[config.mk]
export PLATFORM = ihp-sg13g2
export DESIGN_NAME = getc_unit
export DESIGN_NICKNAME = d
export VERILOG_FILES = /design/src/rtl/getc_unit.sv
export SDC_FILE = /design/constraint.sdc
export NUM_CORES = 1
export LEC_CHECK = 0
export ABC_AREA = 1
export BUFFER_PORTS_ARGS = -buffer_cell sg13g2_buf_4
export CAP_MARGIN = 5
export CORE_MARGIN = 20
export CORE_UTILIZATION = 48
export DETAILED_ROUTE_END_ITERATION = 10
export GPL_TIMING_DRIVEN = 0
export PLACE_DENSITY = 0.67
export SLEW_MARGIN = 30
export SYNTH_ARGS = -nofsm -noshare
export SYNTH_HDL_FRONTEND = slang
export SYNTH_SLANG_ARGS = --single-unit
[constraint.sdc]
create_clock -name clk -period 1.9 [get_ports clk]
set_input_delay 0.38 -clock clk [delete_from_list [all_inputs] [get_ports clk]]
set_output_delay 0.38 -clock clk [all_outputs]
set_load 0.01 [all_outputs]
[src/rtl/getc_unit.sv]
// getc_unit: character-input unit for the ELVM CPU.
// Receives 8N1 UART frames on rx into a small byte FIFO. It answers CPU getc
// requests with a 9-bit register value and returns 0 at end-of-input once
// the FIFO has drained.
module getc_unit #(
    parameter int CLK_DIV = 16,
    parameter int DEPTH   = 8
) (
    input  logic                   clk,
    input  logic                   rst,
    input  logic                   rx,
    input  logic                   eof,
    input  logic                   getc_req,
    output logic                   getc_valid,
    output logic [8:0]             getc_data,
    output logic [$clog2(DEPTH):0] fifo_count,
    output logic                   overrun,
    output logic                   frame_err
);

    localparam int AW = $clog2(DEPTH);
    localparam int CW = $clog2(CLK_DIV);

    localparam logic [CW-1:0] HALF_LOAD = CW'(CLK_DIV / 2 - 1);
    localparam logic [CW-1:0] FULL_LOAD = CW'(CLK_DIV - 1);
    localparam logic [CW-1:0] CNT_STEP  = CW'(1);
    localparam logic [AW-1:0] PTR_STEP  = AW'(1);
    localparam logic [AW:0]   OCC_STEP  = (AW + 1)'(1);
    localparam logic [AW:0]   OCC_FULL  = (AW + 1)'(DEPTH);

    typedef enum logic [1:0] {
        IDLE,
        START,
        DATA,
        STOP
    } rx_state_t;

    // ------------------------------------------------------------------
    // Receive side
    // ------------------------------------------------------------------
    logic            rx_meta;
    logic            rx_s;
    rx_state_t       state;
    rx_state_t       state_nx;
    logic [CW-1:0]   bit_cnt;
    logic [2:0]      bit_idx;
    logic [7:0]      shreg;
    logic            cnt_zero;
    logic            rx_push;
    logic            rx_bad;
    logic            shift_en;

    assign cnt_zero = (bit_cnt == '0);

    // Two-flop synchroniser; resets to the idle (mark) level.
    always_ff @(posedge clk) begin
        if (rst) begin
            rx_meta <= 1'b1;
            rx_s    <= 1'b1;
        end else begin
            rx_meta <= rx;
            rx_s    <= rx_meta;
        end
    end

    // RX FSM state register.
    always_ff @(posedge clk) begin
        if (rst) begin
            state <= IDLE;
        end else begin
            state <= state_nx;
        end
    end

    // RX FSM next-state logic.
    always_comb begin
        state_nx = state;
        case (state)
            IDLE: begin
                if (!rx_s) begin
                    state_nx = START;
                end
            end
            START: begin
                if (cnt_zero) begin
                    state_nx = rx_s ? IDLE : DATA;
                end
            end
            DATA: begin
                if (cnt_zero && (bit_idx == 3'd7)) begin
                    state_nx = STOP;
                end
            end
            STOP: begin
                if (cnt_zero) begin
                    state_nx = IDLE;
                end
            end
            default: state_nx = IDLE;
        endcase
    end

    // RX FSM outputs: data shift strobe and stop-bit verdict.
    always_comb begin
        shift_en = 1'b0;
        rx_push  = 1'b0;
        rx_bad   = 1'b0;
        case (state)
            DATA:    shift_en = cnt_zero;
            STOP: begin
                rx_push = cnt_zero && rx_s;
                rx_bad  = cnt_zero && !rx_s;
            end
            default: ;
        endcase
    end

    // Bit timer, bit index and data shift register (LSB first).
    always_ff @(posedge clk) begin
        if (rst) begin
            bit_cnt <= '0;
            bit_idx <= '0;
            shreg   <= '0;
        end else begin
            case (state)
                IDLE: begin
                    bit_cnt <= HALF_LOAD;
                end
                START: begin
                    if (cnt_zero) begin
                        bit_cnt <= FULL_LOAD;
                        bit_idx <= '0;
                    end else begin
                        bit_cnt <= bit_cnt - CNT_STEP;
                    end
                end
                DATA: begin
                    if (cnt_zero) begin
                        bit_cnt <= FULL_LOAD;
                        bit_idx <= bit_idx + 3'd1;
                    end else begin
                        bit_cnt <= bit_cnt - CNT_STEP;
                    end
                    if (shift_en) begin
                        shreg <= {rx_s, shreg[7:1]};
                    end
                end
                STOP: begin
                    if (!cnt_zero) begin
                        bit_cnt <= bit_cnt - CNT_STEP;
                    end
                end
                default: bit_cnt <= HALF_LOAD;
            endcase
        end
    end

    // ------------------------------------------------------------------
    // FIFO and request handling
    // ------------------------------------------------------------------
    logic [7:0]    mem [DEPTH];
    logic [AW-1:0] wr_ptr;
    logic [AW-1:0] rd_ptr;
    logic          fifo_empty;
    logic          fifo_full;
    logic          accept;
    logic          pop;
    logic          eof_resp;
    logic          push_ok;

    assign fifo_empty = (fifo_count == '0);
    assign fifo_full  = (fifo_count == OCC_FULL);

    // A request is re-evaluated every cycle it is held while no response is
    // on the bus, so a blocked read needs no separate pending register and a
    // dropped getc_req cancels it for free.
    assign accept   = getc_req && !getc_valid;
    assign pop      = accept && !fifo_empty;
    assign eof_resp = accept && fifo_empty && eof;
    assign push_ok  = rx_push && (!fifo_full || pop);

    // FIFO storage write port.
    always_ff @(posedge clk) begin
        if (push_ok) begin
            mem[wr_ptr] <= shreg;
        end
    end

    // FIFO pointers and occupancy.
    always_ff @(posedge clk) begin
        if (rst) begin
            wr_ptr     <= '0;
            rd_ptr     <= '0;
            fifo_count <= '0;
        end else begin
            if (push_ok) begin
                wr_ptr <= wr_ptr + PTR_STEP;
            end
            if (pop) begin
                rd_ptr <= rd_ptr + PTR_STEP;
            end
            case ({push_ok, pop})
                2'b10:   fifo_count <= fifo_count + OCC_STEP;
                2'b01:   fifo_count <= fifo_count - OCC_STEP;
                default: fifo_count <= fifo_count;
            endcase
        end
    end

    // Response strobe and held response value.
    always_ff @(posedge clk) begin
        if (rst) begin
            getc_valid <= 1'b0;
            getc_data  <= '0;
        end else begin
            getc_valid <= pop || eof_resp;
            if (pop) begin
                getc_data <= {1'b0, mem[rd_ptr]};
            end else if (eof_resp) begin
                getc_data <= '0;
            end
        end
    end

    // Sticky error flags, cleared only by reset.
    always_ff @(posedge clk) begin
        if (rst) begin
            overrun   <= 1'b0;
            frame_err <= 1'b0;
        end else begin
            if (rx_push && !push_ok) begin
                overrun <= 1'b1;
            end
            if (rx_bad) begin
                frame_err <= 1'b1;
            end
        end
    end

endmodule

[ihp-sg13g2_excerpts/config.mk]
# Some lines of ihp-sg13g2/config.mk
# A value set with ?= is a default, which the design's own settings replace.
export DONT_USE_CELLS += \
sg13g2_lgcp_1 \
sg13g2_sighold \
sg13g2_slgcp_1 \
sg13g2_dfrbp_2
export IO_PLACER_V ?= Metal2
export IO_PLACER_H ?= Metal3
export CORE_MARGIN ?= 17.5
export PLACE_DENSITY ?= 0.65
export MIN_ROUTING_LAYER    ?= Metal2
export MAX_ROUTING_LAYER    ?= Metal5
[ihp-sg13g2_excerpts/tech.lef]
# Some lines of ihp-sg13g2/lef/sg13g2_tech.lef
LAYER Metal2
  TYPE ROUTING ;
  DIRECTION VERTICAL ;
  PITCH 0.48 ;
  WIDTH 0.20 ;
END Metal2
LAYER Metal3
  TYPE ROUTING ;
  DIRECTION HORIZONTAL ;
  PITCH 0.42 ;
  WIDTH 0.20 ;
END Metal3
LAYER Metal4
  TYPE ROUTING ;
  DIRECTION VERTICAL ;
  PITCH 0.48 ;
  WIDTH 0.20 ;
END Metal4
LAYER Metal5
  TYPE ROUTING ;
  DIRECTION HORIZONTAL ;
  PITCH 0.42 ;
  WIDTH 0.20 ;
END Metal5
# Some lines of ihp-sg13g2/lef/sg13g2_stdcell.lef
SITE CoreSite
  CLASS CORE ;
  SIZE 0.48 BY 3.78 ;
END CoreSite
[ihp-sg13g2_excerpts/setRC.tcl]
# Some lines of ihp-sg13g2/setRC.tcl
# kohm/um and pF/um, for estimates until the routed wires are extracted.
set_layer_rc -layer Metal2 -resistance 2.53519E-03 -capacitance 1.69121E-04
set_layer_rc -layer Metal3 -resistance 1.54329E-03 -capacitance 1.82832E-04
set_layer_rc -layer Metal4 -resistance 6.31424E-04 -capacitance 1.66454E-04
set_layer_rc -layer Metal5 -resistance 6.84051E-04 -capacitance 8.57431E-05
set_wire_rc -signal -resistance 2.07259E-03 -capacitance 1.73072E-04
set_wire_rc -clock -resistance 2.48603E-03 -capacitance 1.44812E-04
[ihp-sg13g2_excerpts/cells.lib]
/* Excerpt of the cell library that the flow read, with its values unchanged. Cells: for some kinds
   of gate, the type with the most instances after synthesis of the first run. It also covers part
   of the worst setup path after layout of the first run. Some of that path's arcs have their delay
   table, with only the index points near the path's slews and loads. Everything else is left out.
   */
/* ihp-sg13g2/lib/sg13g2_stdcell_typ_1p20V_25C.lib */
library (sg13g2_stdcell_typ_1p20V_25C) {
  delay_model : table_lookup;
  capacitive_load_unit (1,pf);
  leakage_power_unit : "1pW";
  time_unit : "1ns";
  voltage_unit : "1V";
  input_threshold_pct_fall : 50;
  input_threshold_pct_rise : 50;
  nom_temperature : 25;
  nom_voltage : 1.2;
  output_threshold_pct_fall : 50;
  output_threshold_pct_rise : 50;
  slew_lower_threshold_pct_fall : 20;
  slew_lower_threshold_pct_rise : 20;
  slew_upper_threshold_pct_fall : 80;
  slew_upper_threshold_pct_rise : 80;
  operating_conditions (sg13g2_stdcell_typ_1p20V_25C) {
    process : 1;
    temperature : 25;
    voltage : 1.2;
  }
  lu_table_template (TIMING_DELAY_7x7ds1) {
    variable_1 : input_net_transition;
    variable_2 : total_output_net_capacitance;
  }
  cell (sg13g2_a21oi_1) {
    area : 9.072;
    cell_leakage_power : 114.477;
    pin (Y) {
      direction : "output";
      function : "!((A1*A2)+B1)";
    }
    pin (A1) {
      direction : "input";
      capacitance : 0.00301392;
    }
    pin (A2) {
      direction : "input";
      capacitance : 0.00304949;
    }
    pin (B1) {
      direction : "input";
      capacitance : 0.00287829;
    }
  }
  cell (sg13g2_buf_1) {
    area : 7.2576;
    pin (X) {
      direction : "output";
      function : "A";
      timing () {
        related_pin : "A";
        timing_sense : positive_unate;
        timing_type : combinational;
        cell_fall (TIMING_DELAY_7x7ds1) {
          index_1 ("0.0186, 0.0966");
          index_2 ("0.001, 0.0234, 0.039");
          values ( \
            "0.0526983, 0.107891, 0.142774", \
            "0.0854813, 0.142136, 0.177085" \
          );
        }
      }
    }
    pin (A) {
      direction : "input";
      capacitance : 0.00226339;
    }
  }
  cell (sg13g2_dfrbpq_1) {
    area : 48.9888;
    cell_leakage_power : 510.516;
    pin (Q) {
      direction : "output";
      function : "IQ";
      timing () {
        related_pin : "CLK";
        timing_sense : non_unate;
        timing_type : rising_edge;
        cell_fall (TIMING_DELAY_7x7ds1) {
          index_1 ("0.0186, 0.0966");
          index_2 ("0.001, 0.0234, 0.039");
          values ( \
            "0.154285, 0.209118, 0.243731", \
            "0.191894, 0.246853, 0.281603" \
          );
        }
      }
    }
    pin (CLK) {
      direction : "input";
      capacitance : 0.00276968;
    }
    pin (D) {
      direction : "input";
      capacitance : 0.00141962;
    }
    pin (RESET_B) {
      direction : "input";
      capacitance : 0.00508666;
    }
    ff (IQ,IQN) {
      clear : "RESET_B'";
      clocked_on : "CLK";
      next_state : "D";
    }
  }
  cell (sg13g2_inv_2) {
    area : 7.2576;
    pin (Y) {
      direction : "output";
      function : "!(A)";
      timing () {
        related_pin : "A";
        timing_sense : negative_unate;
        timing_type : combinational;
        cell_rise (TIMING_DELAY_7x7ds1) {
          index_1 ("0.0186, 0.0966, 0.174");
          index_2 ("0.001, 0.0468, 0.078");
          values ( \
            "0.0178818, 0.0843021, 0.127549", \
            "0.0336635, 0.126716, 0.171697", \
            "0.0413265, 0.160105, 0.210484" \
          );
        }
      }
    }
    pin (A) {
      direction : "input";
      capacitance : 0.00567488;
    }
  }
  cell (sg13g2_nand2_1) {
    area : 7.2576;
    cell_leakage_power : 81.2456;
    pin (Y) {
      direction : "output";
      function : "!(A*B)";
    }
    pin (A) {
      direction : "input";
      capacitance : 0.00288593;
    }
    pin (B) {
      direction : "input";
      capacitance : 0.00297812;
    }
  }
  cell (sg13g2_nand3_1) {
    area : 9.072;
    pin (Y) {
      direction : "output";
      function : "!(A*B*C)";
      timing () {
        related_pin : "B";
        timing_sense : negative_unate;
        timing_type : combinational;
        cell_fall (TIMING_DELAY_7x7ds1) {
          index_1 ("0.0966, 0.174");
          index_2 ("0.001, 0.0234, 0.039");
          values ( \
            "0.0793009, 0.223065, 0.316535", \
            "0.0964369, 0.254611, 0.349713" \
          );
        }
      }
    }
    pin (A) {
      direction : "input";
      capacitance : 0.00287977;
    }
    pin (B) {
      direction : "input";
      capacitance : 0.00300949;
    }
    pin (C) {
      direction : "input";
      capacitance : 0.00297917;
    }
  }
  cell (sg13g2_nor2_2) {
    area : 10.8864;
    pin (Y) {
      direction : "output";
      function : "!(A+B)";
      timing () {
        related_pin : "A";
        timing_sense : negative_unate;
        timing_type : combinational;
        cell_rise (TIMING_DELAY_7x7ds1) {
          index_1 ("0.0186, 0.0966, 0.174, 0.3294");
          index_2 ("0.001, 0.0234, 0.039");
          values ( \
            "0.0393946, 0.106203, 0.15156", \
            "0.0627281, 0.136898, 0.183051", \
            "0.0745904, 0.16073, 0.209575", \
            "0.0886413, 0.198483, 0.254663" \
          );
        }
      }
    }
    pin (A) {
      direction : "input";
      capacitance : 0.00580332;
    }
    pin (B) {
      direction : "input";
      capacitance : 0.00560432;
    }
  }
  cell (sg13g2_o21ai_1) {
    area : 9.072;
    cell_leakage_power : 126.64;
    pin (Y) {
      direction : "output";
      function : "!((A1+A2)*B1)";
    }
    pin (A1) {
      direction : "input";
      capacitance : 0.00337155;
    }
    pin (A2) {
      direction : "input";
      capacitance : 0.0033406;
    }
    pin (B1) {
      direction : "input";
      capacitance : 0.00320963;
    }
  }
}
Word level (Yosys, flattened, before mapping)
Memories as Yosys holds them, arrays and structs flattened. A register that Yosys moved wholly into a read port is not among the register bits.
Index checks and enable logic that the tools add are counted.
{"block": "classes", "addsub": 6, "n_eq_ne": 13, "n_reduce_logical": 26, "n_mux": 22}
{"operator": "two-way mux 8 bit", "count": 2}
{"operator": "two-way mux 3 bit", "count": 4}
{"operator": "inequality test 2 bit (second input constant)", "count": 6}
{"operator": "case mux 4 bit (3 select lines)", "count": 1}
{"operator": "two-way mux 2 bit", "count": 5}
{"operator": "adder 3 x 1 -> 3 bit (second input constant)", "count": 3}
{"operator": "logical AND 1 bit", "count": 9}
{"operator": "logical NOT 4 bit", "count": 2}
{"operator": "two-way mux 4 bit", "count": 2}
{"operator": "case mux 2 bit (4 select lines)", "count": 1}
{"operator": "case mux 4 bit (2 select lines)", "count": 1}
{"operator": "subtractor 4 x 1 -> 4 bit (second input constant)", "count": 2}
{"operator": "== test 2 bit (second input constant)", "count": 3}
{"operator": "case mux 3 bit (2 select lines)", "count": 1}
{"operator": "nonzero test 2 bit", "count": 3}
{"operator": "logical NOT 1 bit", "count": 5}
{"operator": "two-way mux 1 bit", "count": 5}
{"operator": "adder 4 x 1 -> 4 bit (second input constant)", "count": 1}
{"operator": "== test 2 x 1 -> 1 bit (second input constant)", "count": 2}
{"operator": "== test 4 bit (second input constant)", "count": 1}
{"operator": "AND reduction 4 bit", "count": 1}
{"operator": "== test 3 bit (second input constant)", "count": 1}
{"operator": "AND reduction 3 bit", "count": 1}
{"operator": "logical NOT 2 bit", "count": 1}
{"operator": "other kinds (3)", "count": 4}
{"block": "word_totals", "reg_bits": 40, "ramBits": 64, "mem_count": 1, "word_cells": 81, "out_inout_bits": 16}
{"name": "mem", "words": 8, "width": 8, "read_ports": 1, "rd_clocked_by_memory_dff": 1, "wr": 1, "line_no": "161", "source": "logic [7:0] mem [DEPTH];"}

Longest topological paths before layout
Gate-level depths: netlist of the first run.
{"block": "depth", "depth_word": 7, "mapped_depth": 13, "depth_no_buf": 12}

Least setup slack after synthesis of the first run
OpenSTA, ideal clock, no wires.
{"block": "synth_timing", "path_kind": "reg-to-reg", "startpoint": "register bit_cnt[0]", "endpoint": "memory mem[7][7]", "synth_period_minus_slack_ns": 1.378, "arrival_ns": 1.257, "path_stages_with_launch": 14, "path_slack_ns": 0.522, "required_ns": 1.780, "setup_time_ns": 0.120, "cell_sequence": "dfrbpq_1 > nor2_2 > nand3_1 > buf_4 > nor2b_2 > nand3_1 > inv_2 > nand2_2 > nor3_2 > inv_2 > nor2_2 > buf_8 > nor2_1 > a21oi_2"}
{"block": "synth_via", "elab_chain_len": 6}
{"item": "start, declared", "line_no": "45", "source": "logic [CW-1:0] bit_cnt;"}
{"item": "start signal, assigned", "line_no": "134", "source": "bit_cnt <= bit_cnt - CNT_STEP;"}
{"item": "start signal, assigned", "line_no": "142", "source": "bit_cnt <= bit_cnt - CNT_STEP;"}
{"item": "start signal, assigned", "line_no": "150", "source": "bit_cnt <= bit_cnt - CNT_STEP;"}
{"item": "logical NOT 4 bit", "line_no": "53", "source": "assign cnt_zero = (bit_cnt == '0);"}
{"item": "logical AND 1 bit", "line_no": "111", "source": "rx_push = cnt_zero && rx_s;"}
{"item": "two-way mux 1 bit", "line_no": "108", "source": "case (state)"}
{"item": "logical AND 1 bit", "line_no": "180", "source": "assign push_ok = rx_push && (!fifo_full || pop);"}
{"item": "two-way mux 1 bit", "line_no": "184", "source": "if (push_ok) begin"}
{"item": "two-way mux 1 bit (implied by the code)", "line_no": "185", "source": "mem[wr_ptr] <= shreg;"}
{"item": "end, declared", "line_no": "161"}
No other way between the ends.

Worst setup path in the final report of the first run
{"block": "layout_timing", "startpoint": "register bit_cnt[0]", "endpoint": "memory mem[1][5]"}
Same word-level chain as after synthesis.

The excerpt's cells in the synthesized netlist of the first run
{"cell_type": "dfrbpq_1", "count": 107, "area_um2": 5241.8}
{"cell_type": "o21ai_1", "count": 92, "area_um2": 834.6}
{"cell_type": "nand2_1", "count": 78, "area_um2": 566.1}
{"cell_type": "a21oi_1", "count": 58, "area_um2": 526.2}
{"cell_type": "nand3_1", "count": 45, "area_um2": 408.2}
{"cell_type": "buf_1", "count": 20, "area_um2": 145.2}
{"cell_type": "nor2_2", "count": 2, "area_um2": 21.8}
{"cell_type": "inv_2", "count": 2, "area_um2": 14.5}
{"cell_type": "other types (18)", "count": 161, "area_um2": 1333.6}
{"cell_type": "all cells", "count": 565, "area_um2": 9092.0}

Slew, load and delay along the final worst setup path of the first run
With extracted wires. A load is pins plus wire; the timer also models wire resistance, so a delay can differ from the table's value at that load.
{"block": "layout_path_start", "path_kind": "reg-to-reg", "launch_clk_at_ns": 0.3292}
{"cell_type": "dfrbpq_1", "pins": "CLK->Q", "edges": "rise->fall", "wire_delay_in_ns": 0.0000, "input_slew_ns": 0.0356, "load_cap_pF": 0.0130, "arc_delay_ns": 0.1917, "out_arrival_ns": 0.5209}
{"cell_type": "nor2_2", "pins": "A->Y", "edges": "fall->rise", "wire_delay_in_ns": 0.0001, "input_slew_ns": 0.0480, "load_cap_pF": 0.0197, "arc_delay_ns": 0.1062, "out_arrival_ns": 0.6272}
{"cell_type": "nand3_1", "pins": "A->Y", "edges": "rise->fall", "wire_delay_in_ns": 0.0002, "input_slew_ns": 0.0992, "load_cap_pF": 0.0050, "arc_delay_ns": 0.0968, "out_arrival_ns": 0.7241}
{"cell_type": "buf_4", "pins": "A->X", "edges": "fall->fall", "wire_delay_in_ns": 0.0000, "input_slew_ns": 0.0764, "load_cap_pF": 0.0227, "arc_delay_ns": 0.1053, "out_arrival_ns": 0.8295}
{"cell_type": "nor2b_2", "pins": "A->Y", "edges": "fall->rise", "wire_delay_in_ns": 0.0001, "input_slew_ns": 0.0327, "load_cap_pF": 0.0224, "arc_delay_ns": 0.0994, "out_arrival_ns": 0.9289}
{"cell_type": "nand3_1", "pins": "B->Y", "edges": "rise->fall", "wire_delay_in_ns": 0.0002, "input_slew_ns": 0.1078, "load_cap_pF": 0.0137, "arc_delay_ns": 0.1645, "out_arrival_ns": 1.0936}
{"cell_type": "inv_2", "pins": "A->Y", "edges": "fall->rise", "wire_delay_in_ns": 0.0003, "input_slew_ns": 0.1397, "load_cap_pF": 0.0105, "arc_delay_ns": 0.0601, "out_arrival_ns": 1.1540}
{"cell_type": "nand2_2", "pins": "A->Y", "edges": "rise->fall", "wire_delay_in_ns": 0.0001, "input_slew_ns": 0.0474, "load_cap_pF": 0.0330, "arc_delay_ns": 0.1106, "out_arrival_ns": 1.2647}
{"cell_type": "nor2_2", "pins": "A->Y", "edges": "fall->rise", "wire_delay_in_ns": 0.0008, "input_slew_ns": 0.1102, "load_cap_pF": 0.0292, "arc_delay_ns": 0.1581, "out_arrival_ns": 1.4236}
{"cell_type": "nand2_2", "pins": "A->Y", "edges": "rise->fall", "wire_delay_in_ns": 0.0006, "input_slew_ns": 0.1376, "load_cap_pF": 0.0266, "arc_delay_ns": 0.1294, "out_arrival_ns": 1.5536}
{"cell_type": "buf_4", "pins": "A->X", "edges": "fall->fall", "wire_delay_in_ns": 0.0008, "input_slew_ns": 0.1079, "load_cap_pF": 0.0163, "arc_delay_ns": 0.1142, "out_arrival_ns": 1.6687}
{"cell_type": "buf_1", "pins": "A->X", "edges": "fall->fall", "wire_delay_in_ns": 0.0001, "input_slew_ns": 0.0298, "load_cap_pF": 0.0366, "arc_delay_ns": 0.1420, "out_arrival_ns": 1.8108}
{"cell_type": "o21ai_1", "pins": "A2->Y", "edges": "fall->rise", "wire_delay_in_ns": 0.0006, "input_slew_ns": 0.1184, "load_cap_pF": 0.0043, "arc_delay_ns": 0.1182, "out_arrival_ns": 1.9295}
{"block": "layout_path_end", "arrival_ns": 1.9296, "required_ns": 2.0949, "path_slack_ns": 0.1653}

==> results of run 1 <==
-- worst max path at each step --
stage,cells after the start,slack [ns],endpoint,from
2_1_floorplan,13,0.52,mem[7][7],bit_cnt[0]
3_3_place_gp,11,0.14,mem[1][7],bit_cnt[0]
3_5_place_dp,12,-0.04,mem[5][4],bit_cnt[0]
4_1_cts,12,0.05,mem[5][6],bit_cnt[0]
5_1_grt,12,-0.01,mem[1][5],bit_cnt[0]
6_report,12,0.17,mem[1][5],bit_cnt[0]
-- cells by family (layout without fill, tap and decap cells) --
kind of cell / Yosys count / after routing / synth area share, %
compound gates: 152 / 152 / 15.3
xor+xnor: 5 / 5 / 0.798
buf+inv: 84 / 187 / 6.47
flops: 107 / 107 / 57.7
other cells: 2 / 108 / 0.160
simple gates: 215 / 215 / 19.6
-- power breakdown --
| group | switching, W | internal [W] |
|---|---|---|
| combinational | 0.000411 | 0.000183 |
| sequential | 0.0000412 | 0.00320 |
| clock | 0.000535 | 0.000643 |
-- cells in the final DEF, fill, tap and decap left out --
cell / n
dfrbpq_1: 107
or2_1: 1
nand2b_1: 35
nand2_1: 78
nor2_2: 4
nor3_1: 8
buf_8: 17
and3_1: 1
a21oi_1: 58
buf_1: 81
inv_1: 58
a221oi_1: 1
nor2b_2: 1
buf_2: 2
nand3_1: 45
nor3_2: 1
nand2_2: 8
a21oi_2: 1
xnor2_1: 5
buf_4: 27
nor2b_1: 3
tielo: 1
inv_2: 2
o21ai_1: 92
tiehi: 107
nor2_1: 29
and2_1: 1
-- critical path, stage by stage, from the launching register on --
cell and delay [ns]:
dfrbpq_1 0.19, nor2_2 0.11, nand3_1 0.10, buf_4 0.11
nor2b_2 0.10, nand3_1 0.16, inv_2 0.06, nand2_2 0.11
nor2_2 0.16, nand2_2 0.13, buf_4 0.11, buf_1 0.14
o21ai_1 0.12
-- per-layer routing --
| layer | part of all wire (%) | track usage (%) | vias to the layer above | wire [um] |
|---|---|---|---|---|
| Metal1 | - | - | 2253 | - |
| Metal2 | 48 | 17.9 | 1919 | 8510 |
| Metal3 | 47 | 13.2 | 105 | 8300 |
| Metal4 | 4.0 | 0.188 | 6 | 695 |
| Metal5 | 0.34 | 0 | - | 60 |
-- per-stage QoR --
step           util (%)  setup TNS (ns)
3_3_place_gp       55.7               0
5_1_grt            60.6         -0.0417
2_1_floorplan         -               0
3_5_place_dp       57.0          -0.316
6_report           60.6               0
4_1_cts            59.4               0
-- sequential cells by signal, summed over array words and instances (netlist names), 2 cells and up, named ones only --
signal      cells
bit_cnt         4
bit_idx         3
fifo_count      4
getc_data       8
mem            64
rd_ptr          3
shreg           8
state           2
wr_ptr          3
-- what timing repair did --
action                     in CTS  in global routing
setup buffers                   1                 30
hold buffers                    0                  0
pin swaps                       1                  3
resized for setup               2                  2
cloned                          0                  0
setup endpoints to repair      21                 49
-- layout make-up --
class	count	area, um^2
clock buffer	17	392
buffer	29	285
clock inverter	5	27.2
fill	989	7150
inverter	55	303
timing repair buffer	81	722
tie	108	784
multi-input combinational	372	3260
sequential	107	5240
==> impl_metrics.ini, run 1 <==
[min_path]
worst_hold_path.endpoint = rx_meta
hold_depth = 2
hold_path_startpoint = rx
min_path_type = input pin to flip-flop

[die]
core_mm2 = 0.0182
chipHeight_um = 178
die_area_mm2 = 0.0316
taps = 0
placementRows = 35
ios = 21
fp.dieW_um = 178
start_util_pct = 50.1

[finish]
syn_to_final_growth_pct = 21.1
design_area_mm2 = 0.0110
antenna_cells = 0
fin_nets = 776
final_cells = 774
layout-drive-gt1-share_pct = 8.14

[route]
ant_nets = 0
drcViolationCount = 0
vias = 4283
post_drt_wl_per_cell_um = 22.7
avgViaCountPerCell = 5.53
routed_wl_mm = 17.6
drt_iter0_markers = 172
dr.pass1.iters = 4

[critical_path]
cp.arrival_ns = 1.93
required_ns = 2.09
worstSetupStartpointType = flip-flop
r2r_end = mem[1][5]
worstSetupEndpointType = flip-flop
critical_path_class = flip-flop to flip-flop
rrSetupSlack_ns = 0.17
worst-r2r-cell-count = 12
crit_fanout = 8
worstReg2RegStart = bit_cnt[0]

[logic_synthesis]
ys_types = 26
ys.flop_type = dfrbpq_1
ys_warn_count = 1
yosysMostFrequentCell = dfrbpq_1
synth_area_leaders = dfrbpq_1, o21ai_1, nand2_1, a21oi_1, nand3_1
ys_ff_latch = 107
synthDominantCellAreaShare_pct = 57.7
netlist_instances = 565
synth.largest_area_cell = dfrbpq_1
syn_area_per_cell_um2 = 16.1
synth_area_mm2 = 0.00909
ys_seq_area_share_pct = 57.7
netlist_top_cells_count = dfrbpq_1, o21ai_1, nand2_1

[power]
total_power_w = 0.00501
power.density_mw_per_mm2 = 455
leakage_nw = 490
irDropWorstVdd_v = 0.0145

[timing]
tightestPinTransition_ns = 0.339
setup_viol = 0
skew_ns = 0.00373
fmax_mhz = 576
min_period_over_period_pct = 91.3
drv_fanout = 1
setup_ws_ns = 0.165
hold_violations = 0
maxSlewViolCount = 0
maxSlewHeadroom_pct = 86.5
period_minus_slack_ns = 1.73
hold_slack_ns = 0.203

[cts]
cts_tree = done
cts_sinks = 107
numCtsBuffers = 17
clk_path_buf_depth = 2
cts_root_buf = buf_4
clk_latency_ns = 0.33
ctsHtreeMaxLevel = 4
clkTransAtPathRegs_ns = 0.04

[global_routing]
grt_overflow = 0
grt_pass1_wl_mm = 27.5
grt_pass1_vias = 4409
grt_use_total_pct = 7.69
antenna_found_initial = 0
grt_max_degree = 17

[run]
cap_viol_max_count = 0

[place]
hpwl_mm = 13.3
place_ws_ns = -0.0361
placed_area_mm2 = 0.0104
numPortBuffers = 18
dp_cells = 721
place_congestion = 0.459

[status]
violations = fanout limit
status = complete, but fails checks
No activity file was read; power rests on OpenSTA's default activity.
==> inputs of run 2 (changes only) <==
CTS_BUF_LIST = sg13g2_buf_8   (was default)
==> run 2 against run 1 <==
Net effect: the run still ends with fanout limit unresolved; sequential share of layout area is essentially flat; maximum frequency shrank 0.75%; worst hold slack gained 0.074 ns; utilization is essentially flat; clock power is essentially flat; final cell count is the same; cell area is essentially flat; register-to-register slack is essentially flat; largest power group unchanged; highest routed layer is now Metal4.
==> impl_metrics.ini, run 2 (same netlist as run 1, synthesis figures left out) <==
[status]
status = complete, but fails checks
violations = fanout limit

[power]
irDropWorstVdd_v = 0.0144
leakage_nw = 490
power.density_mw_per_mm2 = 457
total_power_w = 0.00503

[finish]
layout-drive-gt1-share_pct = 8.14
fin_nets = 776
reg_top3 = mem x64, getc_data x8, shreg x8
largest_reg_flops = 64
final_cells = 774
antenna_cells = 0
multi_input_area_mm2 = 0.00326
regArea_mm2 = 0.00524
syn_to_final_growth_pct = 21.2
regMostFlops = mem
fillCellCount = 989
mostFrequentLayoutCells = dfrbpq_1, tiehi, o21ai_1

[cts]
ctsHtreeMaxLevel = 4
numCtsBuffers = 17
cts_sinks = 107
clkTransAtPathRegs_ns = 0.03
cts_root_buf = buf_8
clk_path_buf_depth = 2
clk_latency_ns = 0.23
cts_tree = done

[route]
vias = 4231
drcViolationCount = 0
drt_iter0_markers = 201
dr.pass1.iters = 4
post_drt_wl_per_cell_um = 22.7
ant_nets = 0
routed_wl_mm = 17.5
avgViaCountPerCell = 5.47

[critical_path]
critical_path_class = flip-flop to flip-flop
cp.arrival_ns = 1.84
required_ns = 1.99
worstSetupEndpointType = flip-flop
crit_fanout = 8
worstSetupStartpointType = flip-flop

[min_path]
min_path_type = flip-flop to flip-flop

[timing]
drv_fanout = 1
min_period_over_period_pct = 92.0
hold_violations = 0
setup_viol = 0
skew_ns = 0.00315
period_minus_slack_ns = 1.75
maxSlewHeadroom_pct = 86.5
tns_ns = 0
maxSlewViolCount = 0
fmax_mhz = 572
tightestPinTransition_ns = 0.340

[die]
start_util_pct = 50.1
die_area_mm2 = 0.0316
core_mm2 = 0.0182
fp.dieW_um = 178
placementRows = 35
ios = 21
taps = 0
chipHeight_um = 178

[global_routing]
grt_use_total_pct = 7.70
grt_pass1_vias = 4415
grt_pass1_wl_mm = 27.5
grt_max_degree = 17
antenna_found_initial = 0
grt_overflow = 0

[place]
hpwl_mm = 13.3
place_congestion = 0.459
numPortBuffers = 18
dp_cells = 721

[run]
cap_viol_max_count = 0
==> run 2: cell types whose count changed in the layout (fill, tap and decap cells not counted) <==
cell   delta
buf_4     -1
buf_8     +1
==> run 2: layer usage <==
metal | global-route usage (%) | routed length, um
Metal2 | 17.8 | 8680
Metal3 | 13.2 | 8270
Metal4 | 0.290 | 584
Metal5 | 0 | 0
==> run 2: report_power, final <==
group	total (W)	switching (W)	internal (W)
Combinational	0.000591	0.000409	0.000183
Clock	0.00120	0.000536	0.000661
Sequential	0.00324	0.0000411	0.00320
Total	0.00503	0.000986	0.00405
==> run 2: timing repair <==
action | 4_1_cts | 5_1_grt
gates resized for setup | 2 | 2
pin swaps | 1 | 3
hold buffers | 0 | 0
setup buffers | 1 | 30
gates cloned | 0 | 0
endpoints found under the setup margin | 21 | 49
==> run 2: through the flow <==
step                hold slack (ns)  worst slack (ns)  cell area [um^2]  util (%)
floorplan                     0.253             0.522              9860         -
global placement              0.257             0.140             10100      55.7
detailed placement            0.264           -0.0361             10400      57.0
CTS                           0.276            0.0491             10800      59.5
global route                  0.300           -0.0133             11000      60.7
finish                        0.277             0.152             11000      60.7
==> run 2: path summary, 6_finish.rpt <==
kind              slack [ns]  depth (start not counted)        end        from
hold / removal          0.28                          1       rx_s     rx_meta
setup / recovery        0.15                         12  mem[1][5]  bit_cnt[0]
hold reg to reg         0.28                          1       rx_s     rx_meta
setup reg to reg        0.15                         12  mem[1][5]  bit_cnt[0]
==> run 2: layout make-up <==
cell class / count / area share (%)
clock buffers: 17 / 3.64
inverters: 55 / 2.75
tie cells: 108 / 7.11
multi-input cells: 372 / 29.5
flip-flops and latches: 107 / 47.6
repair buffers: 81 / 6.55
clock inverters: 5 / 0.247
plain buffers: 29 / 2.59
==> run 2: worst max-delay path, cell delays in order, from the launching register on <==
cell and delay, ns:
dfrbpq_1 0.19, nor2_2 0.11, nand3_1 0.10, buf_4 0.11, nor2b_2 0.10, nand3_1 0.17
inv_2 0.06, nand2_2 0.11, nor2_2 0.16, nand2_2 0.13, buf_4 0.12, buf_1 0.14
o21ai_1 0.12
